$ cat config.mk
export PLATFORM = ihp-sg13g2
export DESIGN_NAME = mux_4_1_rr_arbiter_flat
export DESIGN_NICKNAME = d
export VERILOG_FILES = /design/src/rtl/mux_4_1_rr_arbiter_if.sv /design/src/rtl/mux_4_1_rr_arbiter.sv /design/src/flat_wrapper.sv
export SDC_FILE = /design/constraint.sdc
export NUM_CORES = 1
export LEC_CHECK = 0
export BUFFER_PORTS_ARGS = -buffer_cell sg13g2_buf_1
export CORE_AREA = 18 18 81 84
export DETAILED_ROUTE_END_ITERATION = 8
export DIE_AREA = 0 0 99 102
export PLACE_DENSITY_LB_ADDON = 0.1
export SLEW_MARGIN = 0
export SYNTH_ARGS = -nofsm -noshare
export SYNTH_HDL_FRONTEND = slang
export SYNTH_SLANG_ARGS = --single-unit
$ cat constraint.sdc
create_clock -name clk -period 3.6 [get_ports clk]
set_input_delay 0.36 -clock clk [delete_from_list [all_inputs] [get_ports clk]]
set_output_delay 0.36 -clock clk [all_outputs]
set_load 0.01 [all_outputs]
$ cat src/rtl/mux_4_1_rr_arbiter_if.sv
// ---------------------------------------------------------------------------
// mux_4_1_rr_arbiter_if
// Bundle of request, mux data and grant/select signals exchanged between the
// four requesting sources (master side) and the round-robin arbiter that owns
// the 4:1 mux select (slave side).
// ---------------------------------------------------------------------------
interface mux_4_1_rr_arbiter_if;

    logic [3:0] req;      // one request line per source
    logic [3:0] data_in;  // mux data inputs I[0..3]
    logic [3:0] gnt;      // one-hot grant, zero when idle
    logic [1:0] sel;      // binary mux select, index of the gnt bit
    logic       valid;    // a grant is active
    logic       y;        // registered, gated mux output

    // Requesting side: drives requests and data, observes the grant.
    modport master (
        output req,
        output data_in,
        input  gnt,
        input  sel,
        input  valid,
        input  y
    );

    // Arbiter side: consumes requests and data, produces the grant.
    modport slave (
        input  req,
        input  data_in,
        output gnt,
        output sel,
        output valid,
        output y
    );

endinterface : mux_4_1_rr_arbiter_if

$ cat src/rtl/mux_4_1_rr_arbiter.sv
// ---------------------------------------------------------------------------
// mux_4_1_rr_arbiter
// Round-robin arbiter that shares a single 4:1 mux among four requesters.
// It drives a registered one-hot grant, a registered binary select, a valid
// flag and a registered, gated copy of the selected data bit.
//
// Optional feature, macro ARB_TIMEOUT_EN:
//   defined   - a grantee holding the mux for HOLD_MAX consecutive cycles is
//               forced to hand over when another source is requesting.
//   undefined - no hold counter; a grant lasts until its request drops.
//
// All outputs come straight from flops; there is no combinational path from
// any input to any output.
// ---------------------------------------------------------------------------
module mux_4_1_rr_arbiter #(
    parameter int RESET_PTR = 0,  // requester checked first after reset (0..3)
    parameter int HOLD_MAX  = 8   // max consecutive grant cycles (timeout build)
) (
    input  logic                  clk,
    input  logic                  rst,  // synchronous, active-high
    mux_4_1_rr_arbiter_if.slave   bus
);

    // -----------------------------------------------------------------------
    // Elaboration-time parameter sanity
    // -----------------------------------------------------------------------
    if ((RESET_PTR < 0) || (RESET_PTR > 3) || (HOLD_MAX < 2)) begin : g_bad_param
        $error("mux_4_1_rr_arbiter: RESET_PTR must be 0..3 and HOLD_MAX >= 2");
    end

    localparam logic [1:0] RESET_PTR_V = 2'(RESET_PTR);

    // -----------------------------------------------------------------------
    // FSM encoding
    // -----------------------------------------------------------------------
    typedef enum logic [0:0] {
        ST_IDLE  = 1'b0,
        ST_GRANT = 1'b1
    } state_t;

    // -----------------------------------------------------------------------
    // Round-robin search: first set bit of req_v starting at index start,
    // wrapping modulo 4. Callers only use the result when req_v is non-zero.
    // -----------------------------------------------------------------------
    function automatic logic [1:0] rr_pick(input logic [3:0] req_v,
                                           input logic [1:0] start);
        logic [1:0] idx;
        logic [1:0] cand;
        logic       found;
        idx   = start;
        found = 1'b0;
        for (int i = 0; i < 4; i++) begin
            cand = start + 2'(i);
            if (!found && req_v[cand]) begin
                idx   = cand;
                found = 1'b1;
            end else begin
                found = found;
            end
        end
        return idx;
    endfunction

    // One-hot decode of a 2-bit index.
    function automatic logic [3:0] onehot4(input logic [1:0] idx);
        logic [3:0] oh;
        oh      = 4'b0000;
        oh[idx] = 1'b1;
        return oh;
    endfunction

    // -----------------------------------------------------------------------
    // State and output registers
    // -----------------------------------------------------------------------
    state_t     state_q, state_d;
    logic [1:0] ptr_q,   ptr_d;
    logic [3:0] gnt_q,   gnt_d;
    logic [1:0] sel_q,   sel_d;
    logic       valid_q, valid_d;
    logic       y_q,     y_d;

    // Decoded conditions used by the next-state logic.
    logic [3:0] others_s;    // requests other than the current grantee
    logic       release_s;   // current grantee dropped its request
    logic       timeout_s;   // grantee must yield because it held too long
    logic [1:0] pick_idx_s;  // arbitration winner for this edge
    logic [1:0] pick_start_s;
    logic [3:0] pick_req_s;

`ifdef ARB_TIMEOUT_EN
    localparam int             CNT_W     = (HOLD_MAX > 2) ? $clog2(HOLD_MAX) : 1;
    localparam logic [CNT_W-1:0] HOLD_LAST = CNT_W'(HOLD_MAX - 1);

    logic [CNT_W-1:0] hold_cnt_q, hold_cnt_d;
`endif

    // Requests that compete with the current grantee.
    assign others_s  = bus.req & ~gnt_q;
    assign release_s = (state_q == ST_GRANT) && !bus.req[sel_q];

`ifdef ARB_TIMEOUT_EN
    // Forced yield only makes sense when somebody else is waiting.
    assign timeout_s = (state_q == ST_GRANT) && (hold_cnt_q == HOLD_LAST) &&
                       (others_s != 4'b0000);
`else
    assign timeout_s = 1'b0;
`endif

    // Select search vector and start point for the single arbitration search.
    always_comb begin
        pick_req_s   = bus.req;
        pick_start_s = ptr_q;
        if (state_q == ST_GRANT) begin
            // Handover searches just past the yielding grantee.
            pick_req_s   = others_s;
            pick_start_s = sel_q + 2'd1;
        end else begin
            pick_req_s   = bus.req;
            pick_start_s = ptr_q;
        end
    end

    assign pick_idx_s = rr_pick(pick_req_s, pick_start_s);

    // Next-state and grant logic for the IDLE/GRANT controller.
    always_comb begin
        state_d = state_q;
        ptr_d   = ptr_q;
        gnt_d   = gnt_q;
        sel_d   = sel_q;
        valid_d = valid_q;
`ifdef ARB_TIMEOUT_EN
        hold_cnt_d = hold_cnt_q;
`endif
        case (state_q)
            ST_IDLE: begin
                if (bus.req != 4'b0000) begin
                    // Fresh grant from idle; pointer is left where it was.
                    state_d = ST_GRANT;
                    gnt_d   = onehot4(pick_idx_s);
                    sel_d   = pick_idx_s;
                    valid_d = 1'b1;
`ifdef ARB_TIMEOUT_EN
                    hold_cnt_d = '0;
`endif
                end else begin
                    state_d = ST_IDLE;
                    gnt_d   = 4'b0000;
                    sel_d   = 2'd0;
                    valid_d = 1'b0;
                end
            end

            ST_GRANT: begin
                if (release_s || timeout_s) begin
                    // Yielding source drops to lowest priority.
                    ptr_d = sel_q + 2'd1;
                    if (others_s != 4'b0000) begin
                        // Direct handover in the same edge, no idle bubble.
                        state_d = ST_GRANT;
                        gnt_d   = onehot4(pick_idx_s);
                        sel_d   = pick_idx_s;
                        valid_d = 1'b1;
`ifdef ARB_TIMEOUT_EN
                        hold_cnt_d = '0;
`endif
                    end else begin
                        state_d = ST_IDLE;
                        gnt_d   = 4'b0000;
                        sel_d   = 2'd0;
                        valid_d = 1'b0;
`ifdef ARB_TIMEOUT_EN
                        hold_cnt_d = '0;
`endif
                    end
                end else begin
                    // Hold the grant; other request lines are ignored.
                    state_d = ST_GRANT;
                    gnt_d   = gnt_q;
                    sel_d   = sel_q;
                    valid_d = 1'b1;
`ifdef ARB_TIMEOUT_EN
                    // Saturate so a lone requester keeps the grant forever.
                    if (hold_cnt_q != HOLD_LAST) begin
                        hold_cnt_d = hold_cnt_q + CNT_W'(1);
                    end else begin
                        hold_cnt_d = hold_cnt_q;
                    end
`endif
                end
            end

            default: begin
                // Unreachable encoding: recover to a clean idle state.
                state_d = ST_IDLE;
                ptr_d   = RESET_PTR_V;
                gnt_d   = 4'b0000;
                sel_d   = 2'd0;
                valid_d = 1'b0;
`ifdef ARB_TIMEOUT_EN
                hold_cnt_d = '0;
`endif
            end
        endcase
    end

    // Gated data path uses the select that was valid before this edge.
    always_comb begin
        if (valid_q) begin
            y_d = bus.data_in[sel_q];
        end else begin
            y_d = 1'b0;
        end
    end

    // State, pointer and output registers with synchronous reset.
    always_ff @(posedge clk) begin
        if (rst) begin
            state_q <= ST_IDLE;
            ptr_q   <= RESET_PTR_V;
            gnt_q   <= 4'b0000;
            sel_q   <= 2'd0;
            valid_q <= 1'b0;
            y_q     <= 1'b0;
        end else begin
            state_q <= state_d;
            ptr_q   <= ptr_d;
            gnt_q   <= gnt_d;
            sel_q   <= sel_d;
            valid_q <= valid_d;
            y_q     <= y_d;
        end
    end

`ifdef ARB_TIMEOUT_EN
    // Consecutive-grant counter for the forced handover.
    always_ff @(posedge clk) begin
        if (rst) begin
            hold_cnt_q <= '0;
        end else begin
            hold_cnt_q <= hold_cnt_d;
        end
    end
`endif

    // Outputs are driven directly from flops.
    assign bus.gnt   = gnt_q;
    assign bus.sel   = sel_q;
    assign bus.valid = valid_q;
    assign bus.y     = y_q;

endmodule : mux_4_1_rr_arbiter

$ cat src/flat_wrapper.sv
// flat-port wrapper written by rule: the top's interface ports become plain ports
module mux_4_1_rr_arbiter_flat 
#(
    parameter int RESET_PTR = 0,                                               
    parameter int HOLD_MAX  = 8                                                  
)
  (clk, rst, bus_req, bus_data_in, bus_gnt, bus_sel, bus_valid, bus_y);
  mux_4_1_rr_arbiter_if bus_i ();
  input  logic clk;
  input  logic rst;
  input wire logic [$bits(bus_i.req)-1:0] bus_req;
  input wire logic [$bits(bus_i.data_in)-1:0] bus_data_in;
  output wire logic [$bits(bus_i.gnt)-1:0] bus_gnt;
  output wire logic [$bits(bus_i.sel)-1:0] bus_sel;
  output wire logic [$bits(bus_i.valid)-1:0] bus_valid;
  output wire logic [$bits(bus_i.y)-1:0] bus_y;
  assign bus_i.req = bus_req;
  assign bus_i.data_in = bus_data_in;
  assign bus_gnt = bus_i.gnt;
  assign bus_sel = bus_i.sel;
  assign bus_valid = bus_i.valid;
  assign bus_y = bus_i.y;
  mux_4_1_rr_arbiter #(.RESET_PTR(RESET_PTR), .HOLD_MAX(HOLD_MAX)) u_core (.clk(clk), .rst(rst), .bus(bus_i));
endmodule
# [Word level (Yosys, flattened, before mapping)]
# Index checks and enable logic that the tools add are counted.
[word_totals] regBits=10 latch_bits=0 ramBits=0 romBits=0 output_inout_bits=8 n_memories=0
[op_classes] n_addsub=4 mul=0 div=0 order_cmp=7 eq_ne=1 shift=0 muxes=34 bitwise=3 reduce_logical=13
[op_table] op="2-bit by 3-bit < comparator with 1-bit output, second input constant" n=6
[op_table] op="4-bit 2-to-1 mux" n=4
[op_table] op="2-bit 2-to-1 mux" n=7
[op_table] op="1-bit 2-to-1 mux" n=13
[op_table] op="1-bit binary-select mux with 2-bit select" n=6
[op_table] op="4-bit one-hot mux with 2 select lines" n=1
[op_table] op="4-bit nonzero test" n=2
[op_table] op="1-bit logical AND" n=5
[op_table] op="2-bit by 1-bit adder with 2-bit output, second input constant" n=2
[op_table] op="2-bit adder, second input constant" n=2
[op_table] op="4-bit AND" n=1
[op_table] op="1-bit logical NOT" n=4
[op_table] op="4-bit NOT" n=1
[op_table] op="2-bit one-hot mux with 2 select lines" n=1
[op_table] op="1-bit demux with 2-bit select" n=1
[op_table] op="2-bit by 1-bit greater-or-equal comparator with 1-bit output, second input constant" n=1
[op_table] op="2-bit != test, second input constant" n=1
[op_table] op="1-bit one-hot mux with 2 select lines" n=1
[op_table] op="2-bit AND reduction" n=1
[op_table] op="2-bit OR reduction" n=1
[op_table] op="1-bit NOT" n=1

# [Longest topological paths before layout]
# Gate-level depths: netlist of run 1.
[logic_depth] depth_word=22 ltp_mapped=7 depth_no_buf=6

# [Least setup slack after synthesis of run 1]
# Ideal clock, no wire load.
[synth_timing] path_kind="register to register" start="register u_core.sel_q[0] (netlist: u_core.bus.sel[0])" end="register u_core.gnt_q[0] (netlist: u_core.bus.gnt[0])" arrival_ns=1.087 required_ns=3.483 slack_ns=2.396 stages_incl_launch_ff=8 path_buffers=1 synth_period_minus_slack_ns=1.204 path_cell_list="dfrbpq_1 buf_8 xnor2_1 a21oi_2 nand3b_1 a221oi_1 nor2b_1 a21o_1"
[synth_via] elab_chain_len=21 elab_cells_between_ends=39 cone_classes="add/sub: 4; order compare: 2; eq/ne: 1; mux: 23; reduce/logical: 9"
[synth_rtl] element="start, declared" line="mux_4_1_rr_arbiter.sv:78" rtl="logic [1:0] sel_q, sel_d;"
[synth_rtl] element="start signal, assigned" line="mux_4_1_rr_arbiter.sv:229" rtl="sel_q <= sel_d;"
[synth_rtl] element="parallel branches: the longest is 21 deep, another holds 2-bit by 1-bit adder with 2-bit output"
[synth_rtl] element="end signal, assigned" line="mux_4_1_rr_arbiter.sv:228" rtl="gnt_q <= gnt_d;"
[synth_rtl] element="end, declared" line="mux_4_1_rr_arbiter.sv:77" rtl="logic [3:0] gnt_q, gnt_d;"
# Parallel ways; which one is timed is not known. The select of a mux whose other input is x is not followed.
# A chain may end at the register's enable or synchronous reset.

# [Worst setup path in the final report of run 1]
# Same ends and word-level chain as after synthesis.

==> results by group, run 1 <==
Status
  • Status: finished, final reports clean

Route
  • 1st-pass router iterations: 4
  • Antenna-violating nets left: 0
  • WL/cell: 22.0 um
  • Iteration-0 DRC count of the detailed router: 39
  • Routed wire length: roughly 2.5 mm
  • Routed via count: 673
  • Via/cell ratio: roughly 5.9
  • Post-route DRC: 0

Worst hold path
  • Worst Hold Class: reg2reg

Synthesis
  • Most area-hungry cell type in the Yosys netlist: dfrbpq_1
  • Compound-Gate Fraction of Synth Area: 0.203
  • Simple-gate area share of the yosys netlist: 0.290
  • Synth top area share: 0.380
  • Seq/Total Area, Yosys: 0.380
  • Post-Syn Area: 0.00129 sq mm
  • Yosys reg bits: 10
  • XOR/XNOR Fraction of Synth Area: 0.0113
  • Synth top area cells: dfrbpq_1 38%, mux4_1 5.9%, a21o_1 5.9%
  • Yosys warning count: 1
  • Largest family of logic cells by synthesized area: simple AND/OR/NAND/NOR gates
  • Yosys cell types: 26
  • Mux cell area share after synthesis: 0.0592
  • Cell count after synthesis: a little under 90
  • Synthesized area per cell: 14.8 sq um

Clock tree
  • Clk sinks: 10
  • CTS tree: done
  • Post-CTS Resized: 0
  • Reg clk slew, reported paths: 0.07 ns
  • Total CTS buffers: 3
  • CTS root buffer: buf_2
  • Cts hold-fix bufs: 0
  • H-tree Lvls: 1
  • CTS max path bufs: 2
  • Post-CTS setup repair buffer count: 0
  • Clock latency on the worst-skew pair: between 0.15 and 0.2 ns

Place
  • Worst slack at placement: 2.10 ns
  • Placed insts: 112
  • Routability Congestion: 0.455
  • Dpl hpwl: ~2 mm
  • Number of port buffers: 17

Timing
  • Fmax: 724 MHz
  • Worst Slack Setup Final: 2.22 ns
  • Pins over their fanout limit: 0
  • Slew Limit Fails: 0
  • Worst-margin pin slew: 0.328 ns
  • Relative slew slack: 0.869
  • Fin crit period: 1.38 ns
  • Tcrit/Tclk final: 0.384
  • Final Setup Violations: 0
  • Clk_skew: 0.00661 ns
  • TNS Setup: 0 ns
  • Final hold vios: 0
  • RSZ-0062 raised after global routing: false

Die
  • Starting density of the core: 0.321
  • Die area: 0.0101 sq mm
  • # Taps: 0
  • Core Region: 0.00401 sq mm
  • IO Count: 18
  • Die height: 102 um
  • Die width: between 90 and 100 um
  • Cell row count: 17

Finish
  • Share of cells above drive strength 1: 0.0609
  • P&R area growth vs syn: 14.4%
  • Diodes inserted: 0
  • Nets@finish: 127
  • Post-route insts no fill: between 100 and 150
  • Fillers: 278

Setup path
  • CP max FO: 8
  • CP Data Arrival Time: 1.44 ns
  • CP max stage delay: approximately 0.30 ns
  • CP Cell Sequence: xnor2_1, a21oi_2, nand3b_1, a221oi_1, nor2b_1, a21o_1
  • CP Launch Type: flip-flop
  • Worst Setup Path Type: reg2reg
  • Critical Path RT: 3.66 ns
  • Setup crit end kind: flip-flop
  • Setup slack, reg-to-reg: approximately 2.2 ns
  • Crit-path slowest cell: dfrbpq_1

GRT
  • First-pass GRT wire length: 4.24 mm
  • Tot GR Track Use: 0.0391
  • Global route overflow: 0
  • Number of global-route vias before repair: a little over 700
  • Initial antenna violation count: 0
  • Largest net degree at the start of global routing: 9

Run
  • Max-Cap Viols: 0

Pwr
  • Power per Cell Area: 203 mW/mm^2
  • P_leak: around 0.16 uW
  • Worst vdd ir: about 1.3 mV
==> per-stage QoR <==
step	utilization	total power [uW]	hold slack (ns)	instance area (sq um)
finish	0.367	298	0.333	1470
global route	0.367	318	0.358	1470
CTS	0.367	302	0.339	1470
detailed placement	0.361	259	0.319	1450
global placement	0.361	260	0.311	1450
floorplan	-	241	0.293	1350
==> state kept, by name, summed over array words and instances, names as in the netlist <==
signal          count
u_core.state_q      1
u_core.bus.y        1
u_core.ptr_q        2
u_core.bus.sel      2
u_core.bus.gnt      4
==> metal layers <==
metal   up-vias  GRT usage  wire length (um)  share of wire
Metal1      361          -                 -              -
Metal2      299      0.101              1350           0.53
Metal3       13     0.0598              1120           0.44
Metal4        0          0                65          0.026
Metal5        -          0                 0              0
==> logic make-up (layout without fill, tap and decap cells) <==
family | count (synthesis) | in the layout
buffers and inverters | 6 | 25
AND/OR/NAND/NOR | 43 | 43
AO/OA/AOI/OAI | 24 | 24
XOR/XNOR | 1 | 1
other | 1 | 10
multiplexers | 2 | 2
flip-flops | 10 | 10
==> layout make-up <==
class                   instances  area (sq um)  share of cell area
repair buffers                 18           131              0.0887
tie cells                      10          72.6              0.0493
flip-flops and latches         10           490               0.333
inverters                       4          27.2              0.0185
multi-input cells              70           726               0.493
clock buffers                   3          27.2              0.0185
==> synth_stat cells <==
cell	count
dfrbpq_1	10
nor2_1	10
nand2_1	9
o21ai_1	7
a21o_1	6
a21oi_1	5
and2_1	5
nor2b_1	5
nand3_1	4
a22oi_1	3
inv_1	3
a221oi_1	2
mux4_1	2
nand2b_1	2
nand3b_1	2
or2_1	2
a21oi_2	1
and4_1	1
buf_4	1
buf_8	1
inv_4	1
nand2_2	1
nor2b_2	1
nor3_1	1
tiehi	1
xnor2_1	1
==> placed cells by master (no fill, tap or decap), drive strengths merged <==
cell type	Yosys	layout
o21ai	7	7
or2	2	2
and4	1	1
nand2	10	10
a21oi	6	6
a22oi	3	3
nor3	1	1
and2	5	5
buf	2	21
nor2	10	10
nor2b	6	6
a21o	6	6
inv	4	4
dfrbpq	10	10
xnor2	1	1
a221oi	2	2
nand3b	2	2
mux4	2	2
nand2b	2	2
nand3	4	4
tiehi	1	10
==> critical path: cells and delay by family (launching register included) <==
| kind | cells | cell delay, ns |
|---|---|---|
| AND/OR/NAND/NOR | 2 | 0.29 |
| flip-flops | 1 | 0.30 |
| AO/OA/AOI/OAI | 3 | 0.50 |
| XOR/XNOR | 1 | 0.19 |
==> power breakdown <==
part / switching (uW) / total [uW] / internal (uW)
logic: 39.6 / 75.0 / 35.4
registers: 12.0 / 181 / 169
clock network: 25.9 / 42.8 / 16.7
==> path summary, 6_finish.rpt <==
| check | start | end | depth (start not counted) |
|---|---|---|---|
| setup / recovery | u_core.bus.sel[0] | u_core.bus.gnt[0] | 6 |
| hold reg to reg | u_core.bus.gnt[3] | u_core.bus.gnt[3] | 2 |
| setup reg to reg | u_core.bus.sel[0] | u_core.bus.gnt[0] | 6 |
| hold / removal | u_core.bus.gnt[3] | u_core.bus.gnt[3] | 2 |
(Power assumes the default switching activity.)
==> inputs of run 2 (changes only) <==
--- a/config.mk
+++ b/config.mk
@@ -5,6 +5,7 @@
 export SDC_FILE = /design/constraint.sdc
 export NUM_CORES = 1
 export LEC_CHECK = 0
+export ABC_AREA = 1
 export BUFFER_PORTS_ARGS = -buffer_cell sg13g2_buf_1
 export CORE_AREA = 18 18 81 84
 export DETAILED_ROUTE_END_ITERATION = 8
==> constraint.sdc (replaced) <==
create_clock -name clk -period 1.2 [get_ports clk]
set_input_delay 0.12 -clock clk [delete_from_list [all_inputs] [get_ports clk]]
set_output_delay 0.12 -clock clk [all_outputs]
set_load 0.01 [all_outputs]
==> run 2 against run 1 <==
  * The flow now finishes with violations (setup timing)
  * Hold slack got worse by 0.20 ns
  * Global-route usage grew 1.6 points
  * Final area increased by 59%
  * Critical path type unchanged
==> results by group, run 2 <==
Status
  • Status: complete, but fails checks
  • Violated checks: setup timing

Pwr
  • Worst vdd ir: 28.4 mV (+2100%)
  • Comb pwr share: 0.632 (+0.381)
  • Sw Pwr: 885 uW (+1000%)
  • Power per Cell Area: 889 mW/mm^2 (+340%)
  • Clock Power Share: 0.059 (-0.084)
  • P_leak: 0.112 uW (-30%)
  • Seq pwr share: 0.309 (-0.296)
  • Sw frac: 0.424 (+0.164)
  • Pint: 1200 uW (+440%)

GRT
  • Global route overflow: 0 (unchanged)
  • Largest net degree at the start of global routing: 8 (-1)
  • First-pass GRT wire length: 6.34 mm (+50%)
  • Tot GR Track Use: 0.0551 (+0.0160)
  • Initial antenna violation count: 0 (unchanged)
  • Number of global-route vias before repair: 1,153 (+63%)

Route
  • Routed wire length: 3.67 mm (+45%)
  • Antenna-violating nets left: 0 (unchanged)
  • Metal3 wire length: 1.47 mm (+31%)
  • Metal2 WL: 2.13 mm (+58%)
  • Iteration-0 DRC count of the detailed router: 60 (+54%)
  • 1st-pass router iterations: 4 (unchanged)
  • Max Used Layer: Metal4
  • Routed via count: 1,121 (+67%)
  • WL/cell: 16.2 um (-26%)
  • Post-route DRC: 0 (unchanged)
  • Via/cell ratio: 4.96 (-15%)
  • Routed length on Metal4: 63 um (-3.1%)

Timing
  • Tcrit/Tclk final: 1.24 (+0.854)
  • Slew Limit Fails: 0 (unchanged)
  • Pins over their fanout limit: 0 (unchanged)
  • Worst Slack Setup Final: -0.285 ns (-2.50 ns)
  • Fin crit period: 1.49 ns (+0.103 ns)
  • Worst-margin pin slew: 0.242 ns (-0.0859 ns)
  • Clk_skew: 0.00244 ns (-0.00417 ns)
  • Relative slew slack: 0.904 (+0.0343)
  • TNS Setup: -1.58 ns (-1.58 ns)
  • Hold WS: 0.134 ns (-0.199 ns)
  • Fmax: 673 MHz (-7.0%)
  • Final hold vios: 0 (unchanged)
  • RSZ-0062 raised after global routing: true
  • Final Setup Violations: 6 (+6)

Setup path
  • Worst Setup Path Type: reg2reg
  • CP Cell Sequence: inv_2, nand2_2, nand2_2, buf_2, o21ai_1, nand3_1, nand2_2, nand3_1, nand3_1, nand3_1, nand2_2, nand2_2, a21oi_2
  • Critical Path RT: 1.24 ns (-2.42 ns)
  • CP Data Arrival Time: 1.53 ns (+0.09 ns)
  • CP max FO: 7 (-1)
  • Setup crit end kind: flip-flop
  • Crit-path slowest cell: dfrbpq_2
  • CP Launch Type: flip-flop
  • CP max stage delay: 0.25 ns (-0.05 ns)
  • Most used cell, CP: nand2_2

Finish
  • Fillers: 253 (-9.0%)
  • Most frequent cells in the layout: 68 x buf_1, 32 x nand2_1, 26 x nand2_2
  • Commonest non-fill, non-tap cell in the layout: buf_1
  • Final Util: 0.585 (+0.218)
  • Diodes inserted: 0 (unchanged)
  • Sequential cell area: 494 sq um (+0.74%)
  • Share of cells above drive strength 1: 0.243 (+0.182)
  • Max reg flops: 4 (unchanged)
  • P&R area growth vs syn: 38.9%
  • Finished Cell Area: 0.00235 sq mm (+59%)
  • Footprint of the multi-input gates: 0.00107 sq mm (+47%)
  • Nets@finish: 238 (+87%)

Place
  • Routability Congestion: 0.484 (+6.3%)
  • Number of port buffers: 17 (unchanged)
  • Post-DP Area: 0.00215 sq mm (+49%)
  • Dpl hpwl: 2.98 mm (+46%)

Die
  • Die area: 0.0101 sq mm (unchanged)
  • Die width: 99 um (unchanged)
  • # Taps: 0 (unchanged)
  • Core Region: 0.00401 sq mm (unchanged)
  • Starting density of the core: 0.421 (+0.100)
  • Die height: 102 um (unchanged)
  • Cell row count: 17 (unchanged)
  • IO Count: 18 (unchanged)

Synthesis
  • Yosys cell types: 23 (-12%)
  • Cell count after synthesis: 145 (+67%)
  • Post-Syn Area: 0.00169 sq mm (+31%)
  • Top-count cell post-synth: nand2_1
  • Yosys reg bits: 10 (unchanged)
  • Most instantiated cells after synthesis: 48 x nand2_1, 18 x nand3_1, 14 x a21oi_1, 14 x inv_1
  • Top FF cell, synth: dfrbpq_1
  • Most area-hungry cell type in the Yosys netlist: dfrbpq_1
  • Synth top area cells: dfrbpq_1 29%, nand2_1 21%, nand3_1 9.7%
  • Yosys warning count: 1 (unchanged)
  • Synthesized area per cell: 11.6 sq um (-21%)
  • Synth top area share: 0.290 (-0.0903)
  • Seq/Total Area, Yosys: 0.290 (-0.0903)

Clock tree
  • H-tree Lvls: 1 (unchanged)
  • Clock latency on the worst-skew pair: 0.16 ns (about the same)
  • Reg clk slew, reported paths: 0.06 ns (about the same)
  • Total CTS buffers: 3 (unchanged)
  • Clk sinks: 10 (unchanged)
  • CTS max path bufs: 2 (unchanged)
  • Cts hold-fix bufs: 0 (unchanged)
  • CTS tree: done
  • CTS root buffer: buf_2

Run
  • Max-Cap Viols: 0 (unchanged)

Worst hold path
  • Worst Hold Class: in2reg
==> run 2: cell count changes after synthesis, sizes merged, moves of 3 or more <==
| cell | change |
|---|---|
| inv | +12 |
| and2 | -5 |
| nor2b | -3 |
| nor2 | -3 |
| nand2 | +48 |
| a21oi | +11 |
| a21o | -6 |
| buf | +3 |
| a22oi | -3 |
| nand3 | +14 |
==> run 2: final timing paths <==
kind	start	endpoint	slack (ns)	cells after the start
setup / recovery	u_core.state_q	u_core.bus.gnt[3]	-0.29	13
hold / removal	bus_data_in[0]	u_core.bus.y	0.13	3
setup reg to reg	u_core.state_q	u_core.bus.gnt[3]	-0.29	13
hold reg to reg	u_core.ptr_q[1]	u_core.ptr_q[1]	0.37	3
==> run 2: area by class of cell <==
class | instances | share of cell area
Clock buffer | 3 | 0.0116
Multi-Input combinational cell | 113 | 0.455
Sequential cell | 10 | 0.210
Inverter | 16 | 0.0464
Timing Repair Buffer | 74 | 0.246
Tie cell | 10 | 0.0309
==> run 2: per-stage QoR <==
| stage | setup WS (ns) | instances | total power, uW |
|---|---|---|---|
| floorplan | -0.137 | 154 | 1460 |
| global placement | -0.290 | 214 | 1750 |
| detailed placement | -0.318 | 214 | 1760 |
| CTS | -0.267 | 223 | 2010 |
| global route | -0.472 | 226 | 2270 |
| finish | -0.285 | 226 | 2080 |
==> run 2: worst max-delay path, delay by kind of cell, from the launching register on <==
| family | cells | cell delay (ns) |
|---|---|---|
| compound gates | 2 | 0.18 |
| buf+inv | 2 | 0.16 |
| flops | 1 | 0.25 |
| simple gates | 9 | 0.77 |
==> run 2: metal layers <==
| layer | track usage | up-vias |
|---|---|---|
| Metal1 | - | 626 |
| Metal2 | 0.144 | 472 |
| Metal3 | 0.0825 | 23 |
| Metal4 | 0 | 0 |
| Metal5 | 0 | - |
==> run 2: timing repair <==
action / in CTS / in global routing
endpoints found under the setup margin: 6 / 8
pin swaps: 16 / 7
cloned: 0 / 0
setup buffers: 6 / 3
gates resized for setup: 21 / 7
==> run 2: cell families (layout without fill, tap and decap cells) <==
family                 Yosys count  after routing  share of synthesized area
AND/OR/NAND/NOR                 90             90                      0.447
AO/OA/AOI/OAI                   23             23                      0.136
buffers and inverters           21             93                      0.122
flip-flops                      10             10                      0.290
other                            1             10                    0.00430
==> run 2: power by group through the flow <==
stage / registers [uW] / logic, uW / clock network, uW
after floorplan: 656 / 803 / 0
final: 644 / 1320 / 124
after detailed placement: 651 / 1110 / 0
after global routing: 651 / 1470 / 146
after CTS: 645 / 1230 / 129
after global placement: 647 / 1100 / 0
